==> src/rtl/bridge_read_arbiter.sv <==
// rtl/bridge_read_arbiter.sv - two-requester burst read arbiter in front of a single-beat bridge
module bridge_read_arbiter #(
    parameter int ADDR_BITS = 26,
    parameter int DATA_BITS = 128,
    parameter int LEN_BITS  = 8,
    parameter int TIMEOUT   = 1023
) (
    input  logic                   clk,
    input  logic                   reset_n,
    input  logic                   req0,
    input  logic                   req1,
    input  logic [ADDR_BITS-1:0]   addr0,
    input  logic [ADDR_BITS-1:0]   addr1,
    input  logic [LEN_BITS-1:0]    len0,
    input  logic [LEN_BITS-1:0]    len1,
    output logic [1:0]             gnt,
    output logic [DATA_BITS-1:0]   rdata,
    output logic [1:0]             rvalid,
    output logic [1:0]             done,
    output logic                   busy,
    output logic                   timeout_err,
    output logic [ADDR_BITS-1:0]   interface_address,
    output logic [DATA_BITS/8-1:0] interface_byte_enable,
    output logic                   interface_read,
    input  logic [DATA_BITS-1:0]   interface_read_data,
    input  logic                   interface_acknowledge
);

    localparam int STRIDE = DATA_BITS / 8;
    localparam int TW     = $clog2(TIMEOUT + 1);

    typedef enum logic [1:0] {IDLE, ISSUE, GAP, FIN} state_t;

    state_t              state;
    logic [LEN_BITS-1:0] remaining;
    logic [TW-1:0]       wait_cnt;
    logic                last;
    logic                owner;
    logic                pick;

    // On a tie the requester not served last wins; last resets to 1 so the first tie goes to 0.
    assign pick = (req0 && req1) ? ~last : req1;

    assign busy                  = (state != IDLE);
    assign interface_byte_enable = {(DATA_BITS/8){interface_read}};

    always_ff @(posedge clk or negedge reset_n) begin
        if (!reset_n) begin
            state             <= IDLE;
            gnt               <= 2'b00;
            rdata             <= '0;
            rvalid            <= 2'b00;
            done              <= 2'b00;
            timeout_err       <= 1'b0;
            interface_address <= '0;
            interface_read    <= 1'b0;
            remaining         <= '0;
            wait_cnt          <= '0;
            last              <= 1'b1;
            owner             <= 1'b0;
        end else begin
            rvalid <= 2'b00;
            done   <= 2'b00;
            case (state)
                IDLE: begin
                    if (req0 || req1) begin
                        owner             <= pick;
                        gnt               <= pick ? 2'b10 : 2'b01;
                        interface_address <= pick ? addr1 : addr0;
                        remaining         <= pick ? len1 : len0;
                        wait_cnt          <= '0;
                        if ((pick ? len1 : len0) == '0) begin
                            state <= FIN;
                        end else begin
                            state          <= ISSUE;
                            interface_read <= 1'b1;
                        end
                    end
                end
                ISSUE: begin
                    if (interface_acknowledge) begin
                        rdata             <= interface_read_data;
                        rvalid[owner]     <= 1'b1;
                        interface_read    <= 1'b0;
                        interface_address <= interface_address + ADDR_BITS'(STRIDE);
                        remaining         <= remaining - LEN_BITS'(1);
                        state             <= GAP;
                    end else if (wait_cnt == TW'(TIMEOUT - 1)) begin
                        // Remaining beats are abandoned; the burst still closes through FIN.
                        interface_read <= 1'b0;
                        timeout_err    <= 1'b1;
                        state          <= FIN;
                    end else begin
                        wait_cnt <= wait_cnt + TW'(1);
                    end
                end
                GAP: begin
                    wait_cnt <= '0;
                    if (remaining != '0) begin
                        interface_read <= 1'b1;
                        state          <= ISSUE;
                    end else begin
                        state <= FIN;
                    end
                end
                FIN: begin
                    done[owner] <= 1'b1;
                    last        <= owner;
                    gnt         <= 2'b00;
                    state       <= IDLE;
                end
                default: state <= IDLE;
            endcase
        end
    end

endmodule
==> config.mk <==
export PLATFORM = ihp-sg13g2
export DESIGN_NAME = bridge_read_arbiter
export DESIGN_NICKNAME = d
export VERILOG_FILES = /design/src/rtl/bridge_read_arbiter.sv
export SDC_FILE = /design/constraint.sdc
export NUM_CORES = 1
export LEC_CHECK = 0
export ABC_AREA = 1
export BUFFER_PORTS_ARGS = -buffer_cell sg13g2_buf_2
export CAP_MARGIN = 40
export CORE_ASPECT_RATIO = 2
export CORE_MARGIN = 18
export CORE_UTILIZATION = 35
export DETAILED_ROUTE_END_ITERATION = 6
export PLACE_DENSITY = 0.66
export SYNTH_ARGS = -nofsm -noshare
export SYNTH_HDL_FRONTEND = slang
export SYNTH_SLANG_ARGS = --single-unit
==> constraint.sdc <==
create_clock -name clk -period 3.6 [get_ports clk]
set_clock_uncertainty 0.15 [all_clocks]
set_input_delay 0.72 -clock clk [delete_from_list [all_inputs] [get_ports clk]]
set_output_delay 0.72 -clock clk [all_outputs]
set_load 0.01 [all_outputs]
==> reports/qor_table.md, run 1 <==
| Stage | Parameter | Value |
|---|---|---|
| place | HPWL after DPL | 31.2 mm |
| yosys | Number of instances in the synthesized netlist | 725 |
| drt | Routed vias | 6,802 |
| global routing | Pin count of the biggest net entering global routing | 17 |
| finish | Most frequent standard cell in the layout excluding fill and tap cells | buf_2 |
| floorplanning | Core Footprint | 0.0415 mm2 |
| timing | Total negative setup slack | 0 ns |
| power | Maximum resistive drop on vdd | 4.50 mV |
| yosys | Most common flop cell mapped by yosys | dfrbpq_1 |
| timing | Final Setup Violations | 0 |
| drt | Final WL | 38.2 mm |
| critical path | Crit path launch | interface_address[5] |
| place | Port-buffer cells | 379 |
| min path | Tightest Hold Check Type | reg -> reg |
| timing | Max-fanout violation count | 1 |
| yosys | Area fraction of the dominant cell type after synthesis | 61.1% |
| timing | Remaining max-slew budget at the tightest pin | 85.9% |
| yosys | Complex-gate fraction of the synthesized area | 7.96% |
| min path | Hold Path Origin | owner |
| finish | Net count reported at finish | 1,388 |
| power | Internal | 0.00740 W |
| clocking | PostCTS Resize Cnt | 0 |
| timing | Peak clock frequency supported by timing | 409 MHz |
| global routing | Overall routing resource usage | 8.60% |
| critical path | RR Startpoint | interface_address[5] |
| yosys | Library cell occupying the most area in the post-synthesis netlist | dfrbpq_1 |
| yosys | Post-synthesis sequential area ratio | 61.1% |
| finish | Area growth syn-to-layout | 40.3% |
| timing | Worst Tran Pin Value | 0.353 ns |
| clocking | Clock latency at the later pin of the worst-skew pair | 0.29 ns |
| power | Switching power total | 0.00246 W |
| floorplanning | Die width | 181 um |
| floorplanning | FP Rows | 76 |
| power | Power share of the clock group | 27.7% |
| finish | Most frequent cells in the layout | buf_2 (382), dfrbpq_1 (184), mux2_1 (137), inv_1 (91), buf_1 (77) |
| timing | Final-report max-slew violation count | 0 |
| global routing | Via count of the first global-routing pass | 7,195 |
| drt | Mean number of vias per cell | 5.70 |
| critical path | Critical path destination | interface_address[25] |
| yosys | Flip-flop and latch count after synthesis | 184 |
| yosys | Net count after synthesis | 926 |
| global routing | Initial antenna violation count | 0 |
| yosys | Yosys Warn Count | 1 |
| yosys | Post-synthesis share of cell area spent on xor and xnor gates | 0.394% |
| timing | Final-layout worst hold slack | 0.114 ns |
| power | Seq pwr share | 45.3% |
| clocking | # clock sinks | 184 |
| clocking | Clock-pin slew on the worst setup and hold paths | 0.02 ns |
| drt | DRC viols | 0 |
| outcome | Status | complete, but fails checks |
| drt | Average wire per standard cell | 32.0 um |
| clocking | TritonCTS clock tree | built |
| timing | Final Critical Period | 2.45 ns |
| finish | Antenna fix cells | 0 |
| yosys | Netlist area before placement | 0.0147 mm2 |
| clocking | Clock Root Buffer | buf_16 |
| floorplanning | Die Ht | 326 um |
| critical path | Data arrival time of the worst path | 2.46 ns |
| critical path | Flop2flop setup slack | 1.15 ns |
| yosys | Simple-Gate Fraction of Synth Area | 8.11% |
| critical path | Crit path capture type | flop |
| clocking | Max clock buf depth | 3 |
| clocking | Setup fix buffers added after clock tree synthesis | 0 |
| critical path | Max Fanout on Critical Path | 4 |
| critical path | Data required time of the critical path | 3.61 ns |
| outcome | Violations in the final reports | max-fanout violations |
| place | Final weighted congestion of routability-driven global placement | 0.619 |
| yosys | Dominant combinational cell family by area after synthesis | multiplexers |
| run | Maximum capacitance violations | 0 |
| floorplanning | Ports | 380 |
| drt | Detailed-router iteration count before antenna repair | 4 |
| timing | Tcrit/Tclk final | 68.0% |
| critical path | Crit start category | flop |
| clocking | CTS buffer count | 49 |
| yosys | Largest cells by area after synthesis | dfrbpq_1 (61%), mux2_1 (17%), a21oi_1 (3.4%) |
| global routing | Global-route wire length before repair | 56.1 mm |
| clocking | Hold bufs inserted after CTS | 0 |
| power | Power share of the combinational group | 27.0% |
| timing | Hold Vio Cnt, Final | 0 |
| finish | Share of final-layout standard cells stronger than drive strength 1 | 36.8% |
| drt | Drt initial violations | 298 |
| critical path | Register-to-Register Path Depth | 12 |
| floorplanning | Initial core utilization | 35.5% |
| yosys | Number of different library cells in the post-synthesis netlist | 26 |
| drt | Antenna-violating nets left | 0 |
| clocking | Number of levels in the clock H-tree | 5 |
| timing | Setup repair after global routing missed its margin | false |
| yosys | Post-Synthesis Mean Instance Area | 20.3 um2 |
| power | Cell Pwr Density | 477 mW/mm2 |
| floorplanning | Die Outline Area | 0.0591 mm2 |
| critical path | Reg-to-Reg End | interface_address[25] |
| yosys | Mux cell area share after synthesis | 16.9% |
| critical path | Category of the critical setup timing path | reg -> reg |
| power | Switching share of total power | 25.0% |
| floorplanning | Number of tapcells | 0 |
| power | Leakage | 1480 nW |
| global routing | Sum of overflow across all layers after global routing | 0 |
worst max-delay path, cell delays in order, from the launching register on:
cell and delay [ns]:
dfrbpq_1 0.21, nand2_2 0.13, nor3_2 0.11, nand4_1 0.24, nor3_2 0.15, nand4_1 0.33
nor3_2 0.15, nand4_1 0.25, nor3_2 0.19, nand3_1 0.17, nand2b_2 0.05, nand3_1 0.11
a21oi_2 0.08
synth_stat cells (2+ instances only):
| master | number |
|---|---|
| a21oi_1 | 55 |
| a22oi_1 | 19 |
| and2_1 | 2 |
| buf_1 | 47 |
| dfrbpq_1 | 184 |
| inv_1 | 83 |
| mux2_1 | 137 |
| nand2_1 | 48 |
| nand2b_1 | 11 |
| nand3_1 | 20 |
| nand4_1 | 7 |
| nor2_1 | 41 |
| nor2b_1 | 2 |
| nor3_1 | 6 |
| nor3_2 | 4 |
| o21ai_1 | 47 |
| xnor2_1 | 2 |
| xor2_1 | 2 |
registers in the layout, summed over array words and instances (netlist names):
signal	cells
owner	1
remaining	8
wait_cnt	10
state	2
timeout_err	1
interface_address	26
interface_read	1
rdata	128
last	1
done	2
rvalid	2
gnt	2
metrics by stage:
stage	util [%]	cell area (um2)	instances	setup slack, ns	power [W]
final	49.8	20700	1193	1.15	0.00986
after floorplan	-	14700	725	1.55	0.00585
after detailed placement	44.4	18400	1136	0.920	0.00715
after global routing	49.8	20700	1193	0.994	0.0103
after CTS	49.8	20700	1193	1.18	0.00992
after global placement	44.4	18400	1136	0.935	0.00711
kinds of logic (layout without fill, tap and decap cells):
| logic type | after synthesis | after routing |
|---|---|---|
| AND/OR/NAND/NOR | 144 | 144 |
| XOR/XNOR | 4 | 4 |
| multiplexers | 137 | 137 |
| flip-flops | 184 | 184 |
| buffers and inverters | 132 | 600 |
| AO/OA/AOI/OAI | 124 | 124 |
worst min path at each step:
stage                     end  slack (ns)  cells past startpoint
global placement    rvalid[0]        0.10                      1
floorplan           rvalid[0]         0.1                      1
detailed placement  rvalid[0]        0.11                      1
finish              rvalid[0]        0.11                      1
CTS                 rvalid[0]        0.12                      1
global route        rvalid[0]        0.14                      1
layer usage:
metal | global-route usage [%] | vias up | wire length (um)
Metal1 | - | 3520 | -
Metal2 | 21.2 | 3210 | 19400
Metal3 | 14.0 | 72 | 18100
Metal4 | 0 | 0 | 646
Metal5 | 0 | - | 0
cell type report:
| cell class | instances | area [um2] |
|---|---|---|
| Clock inverter | 8 | 43.5 |
| Inverter | 84 | 459 |
| Sequential cell | 184 | 9010 |
| Fill cell | 2271 | 20800 |
| Clock buffer | 49 | 2220 |
| Multi-Input combinational cell | 409 | 4910 |
| Timing Repair Buffer | 459 | 4020 |
power groups by stage:
stage,registers [W],logic (W),clock network [W]
3_5_place_dp,0.00448,0.00266,0
4_1_cts,0.00447,0.00269,0.00276
5_1_grt,0.00454,0.00290,0.00285
6_report,0.00446,0.00267,0.00273
3_3_place_gp,0.00446,0.00265,0
2_1_floorplan,0.00459,0.00126,0
No activity file was read; power rests on OpenSTA's default activity.
==> run 2: changes to the inputs <==
--- a/config.mk
+++ b/config.mk
@@ -5,14 +5,14 @@
 export SDC_FILE = /design/constraint.sdc
 export NUM_CORES = 1
 export LEC_CHECK = 0
-export ABC_AREA = 1
+export ABC_AREA = 0
 export BUFFER_PORTS_ARGS = -buffer_cell sg13g2_buf_2
 export CAP_MARGIN = 40
 export CORE_ASPECT_RATIO = 2
 export CORE_MARGIN = 18
 export CORE_UTILIZATION = 35
 export DETAILED_ROUTE_END_ITERATION = 6
-export PLACE_DENSITY = 0.66
+export PLACE_DENSITY = 0.68
 export SYNTH_ARGS = -nofsm -noshare
 export SYNTH_HDL_FRONTEND = slang
 export SYNTH_SLANG_ARGS = --single-unit
==> constraint.sdc (replaced) <==
create_clock -name clk -period 2.25 [get_ports clk]
set_clock_uncertainty 0.15 [all_clocks]
set_input_delay 0.45 -clock clk [delete_from_list [all_inputs] [get_ports clk]]
set_output_delay 0.45 -clock clk [all_outputs]
set_load 0.01 [all_outputs]
==> reports/qor_table.md, run 2 <==
| Stage | Parameter | Value | vs previous |
|---|---|---|---|
| outcome | Status | complete, but fails checks |  |
| outcome | Violations in the final reports | max-fanout violations |  |
| timing | Final-report max-slew violation count | 0 | unchanged |
| drt | Mean number of vias per cell | 6.01 | +5.4% |
| clocking | Setup fix buffers added after clock tree synthesis | 0 | unchanged |
| place | Final weighted congestion of routability-driven global placement | 0.604 | -2.5% |
| finish | Most frequent standard cell in the layout excluding fill and tap cells | buf_2 |  |
| place | Port-buffer cells | 379 | unchanged |
| run | Maximum capacitance violations | 0 | unchanged |
| timing | Hold Vio Cnt, Final | 0 | unchanged |
| yosys | Dominant combinational cell family by area after synthesis | multiplexers |  |
| global routing | Sum of overflow across all layers after global routing | 0 | unchanged |
| yosys | Number of instances in the synthesized netlist | 700 | -3.4% |
| critical path | Data required time of the critical path | 2.26 ns | -1.35 ns |
| yosys | Net count after synthesis | 901 | -2.7% |
| yosys | Mux cell area share after synthesis | 20.0% | +3.1 points |
| critical path | Max Fanout on Critical Path | 8 | +4 |
| timing | Max-fanout violation count | 1 | unchanged |
| finish | Share of final-layout standard cells stronger than drive strength 1 | 38.3% | +1.6 points |
| yosys | Area fraction of the dominant cell type after synthesis | 58.7% | -2.4 points |
| clocking | # clock sinks | 184 | unchanged |
| timing | Tcrit/Tclk final | 75.1% | +7.1 points |
| yosys | Library cell occupying the most area in the post-synthesis netlist | dfrbpq_1 |  |
| global routing | Global-route wire length before repair | 56.8 mm | +1.4% |
| clocking | Clock Root Buffer | buf_16 |  |
| global routing | Initial antenna violation count | 0 | unchanged |
| power | Cell Pwr Density | 752 mW/mm2 | +58% |
| yosys | Simple-Gate Fraction of Synth Area | 9.10% | +0.99 points |
| drt | Metal4 wire length | 1.06 mm | +65% |
| floorplanning | Die Outline Area | 0.0612 mm2 | +3.5% |
| power | Overall power | 0.0159 W | +61% |
| clocking | Clock-pin slew on the worst setup and hold paths | 0.02 ns | about the same |
| finish | Leading registers by flop count | rdata: 128 flops, interface_address: 26 flops, wait_cnt: 10 flops |  |
| drt | Detailed-router iteration count before antenna repair | 4 | unchanged |
| clocking | Hold bufs inserted after CTS | 0 | unchanged |
| finish | Area growth syn-to-layout | 37.4% |  |
| finish | Largest reg by FF count | rdata |  |
| timing | Peak clock frequency supported by timing | 592 MHz | +45% |
| yosys | Largest cells by area after synthesis | dfrbpq_1 (59%), mux2_1 (20%), o21ai_1 (3.2%) |  |
| critical path | Cell-by-cell listing of the critical path | nand2b_1, nor2_2, buf_2, buf_1, mux2_1 |  |
| place | Setup WS pre-CTS | 0.386 ns | -0.533 ns |
| drt | Antenna-violating nets left | 0 | unchanged |
| drt | Final WL | 39.1 mm | +2.2% |
| timing | Final Critical Period | 1.69 ns | -0.759 ns |
| clocking | Clock latency at the later pin of the worst-skew pair | 0.30 ns | about the same |
| yosys | Commonest cells in the synthesized netlist | dfrbpq_1 (184), mux2_1 (169), o21ai_1 (54) |  |
| clocking | Number of levels in the clock H-tree | 5 | unchanged |
| critical path | Crit start category | flop |  |
| yosys | Yosys Warn Count | 1 | unchanged |
| drt | DRC viols | 0 | unchanged |
| yosys | Most common flop cell mapped by yosys | dfrbpq_1 |  |
| floorplanning | Ports | 380 | unchanged |
| timing | Remaining max-slew budget at the tightest pin | 85.2% | -0.77 points |
| finish | Antenna fix cells | 0 | unchanged |
| yosys | Number of different library cells in the post-synthesis netlist | 30 | +15% |
| yosys | Netlist area before placement | 0.0154 mm2 | +4.1% |
| power | Leakage | 1590 nW | +7.7% |
| floorplanning | Core Footprint | 0.0436 mm2 | +5.0% |
| yosys | Count leader, synth | dfrbpq_1 |  |
| timing | Setup repair after global routing missed its margin | false |  |
| floorplanning | Die Ht | 332 um | +1.8% |
| finish | Net count reported at finish | 1,358 | -2.2% |
| timing | Total negative setup slack | 0 ns | unchanged |
| global routing | Via count of the first global-routing pass | 7,354 | +2.2% |
| floorplanning | Die width | 184 um | +1.6% |
| clocking | Max clock buf depth | 3 | unchanged |
| yosys | Complex-gate fraction of the synthesized area | 7.09% | -0.87 points |
| floorplanning | FP Rows | 78 | +2.6% |
| critical path | Category of the critical setup timing path | reg -> reg |  |
| drt | Routed vias | 6,989 | +2.7% |
| global routing | Pin count of the biggest net entering global routing | 17 | unchanged |
| floorplanning | Initial core utilization | 35.2% | -0.29 points |
| drt | Drt initial violations | 409 | +37% |
| finish | Flip-flop count of the largest register, all copies and words added | 128 | unchanged |
| yosys | Post-synthesis sequential area ratio | 58.7% | -2.4 points |
| yosys | Post-Synthesis Mean Instance Area | 21.9 um2 | +7.9% |
| clocking | TritonCTS clock tree | built |  |
| drt | Average wire per standard cell | 33.6 um | +4.8% |
| finish | Most frequent cells in the layout | buf_2 (388), dfrbpq_1 (184), mux2_1 (169), buf_1 (80), o21ai_1 (54) |  |
| drt | Length of routed wiring on Metal2 | 19.7 mm | +1.4% |
| power | Maximum resistive drop on vdd | 4.29 mV | -4.7% |
| clocking | PostCTS Resize Cnt | 0 | unchanged |
| critical path | Data arrival time of the worst path | 1.70 ns | -0.76 ns |
| yosys | Flip-flop and latch count after synthesis | 184 | unchanged |
| timing | Worst Tran Pin Value | 0.372 ns | +0.0192 ns |
| timing | Final Setup Violations | 0 | unchanged |
| timing | Worst path setup slack after routing | 0.561 ns | -0.591 ns |
| critical path | Buffering stage count on the worst path with inverters included | 2 | +2 |
| floorplanning | Number of tapcells | 0 | unchanged |
| min path | Tightest Hold Check Type | reg -> reg |  |
| clocking | CTS buffer count | 49 | unchanged |
| global routing | Overall routing resource usage | 8.33% | -0.27 points |
| critical path | Worst path top cell family by delay | simple AND/OR/NAND/NOR gates |  |
| critical path | Maximum cell stage delay along the critical path | 0.27 ns | -0.06 ns |
| yosys | Post-synthesis share of cell area spent on xor and xnor gates | 0% | -0.39 points |
| drt | Routed wire length on Metal3 | 18.3 mm | +0.89% |
| critical path | Max stage delay cell, worst path | nor2_2 |  |
| critical path | Crit path capture type | flop |  |
| place | HPWL after DPL | 31.5 mm | +1.0% |
run 2: worst paths after layout:
path | to | cells past startpoint | startpoint | slack [ns]
max | rdata[69] | 5 | state[1] | 0.56
min | remaining[7] | 2 | remaining[7] | 0.14
min in group asynchronous | wait_cnt[8] | 3 | reset_n | 0.50
min reg2reg | remaining[7] | 2 | remaining[7] | 0.14
max in group asynchronous | rdata[95] | 4 | reset_n | 0.97
max reg2reg | rdata[69] | 5 | state[1] | 0.56
run 2: power breakdown:
part           internal, W  switching [W]
Combinational      0.00219        0.00211
Sequential         0.00656       0.000623
Clock              0.00316        0.00122
Total               0.0119        0.00395
run 2: cell families after synthesis:
logic type	Yosys count
AO/OA/AOI/OAI	113
buffers and inverters	84
flip-flops	184
multiplexers	169
AND/OR/NAND/NOR	150
run 2: worst reg2reg max path: cells and delay by family (launching register included):
family                 cells  stage delay, ns
buffers and inverters      2            0.45
DFF                        1            0.22
muxes                      1            0.22
and+or+nand+nor            2            0.51
run 2: routing by layer:
layer   share of wire (%)  track usage (%)
Metal4                2.7            0.193
Metal2                 50             20.4
Metal3                 47             13.4
Metal5                  0                0
run 2: cell type report:
class                      count  area [um2]
fill                        2401       22500
sequential                   184        9010
multi-input combinational    432        5550
timing repair buffer         471        4160
clock buffer                  49        2220
inverter                      19         103
clock inverter                 8        43.5
run 2: metrics by stage:
step	utilization (%)	instance area [um2]	hold slack, ns	std cells
after floorplan	-	15400	0.113	700
after global placement	43.2	18800	0.130	1106
after detailed placement	43.2	18800	0.129	1106
after CTS	48.4	21100	0.127	1163
after global routing	48.4	21100	0.0976	1163
final	48.4	21100	0.137	1163
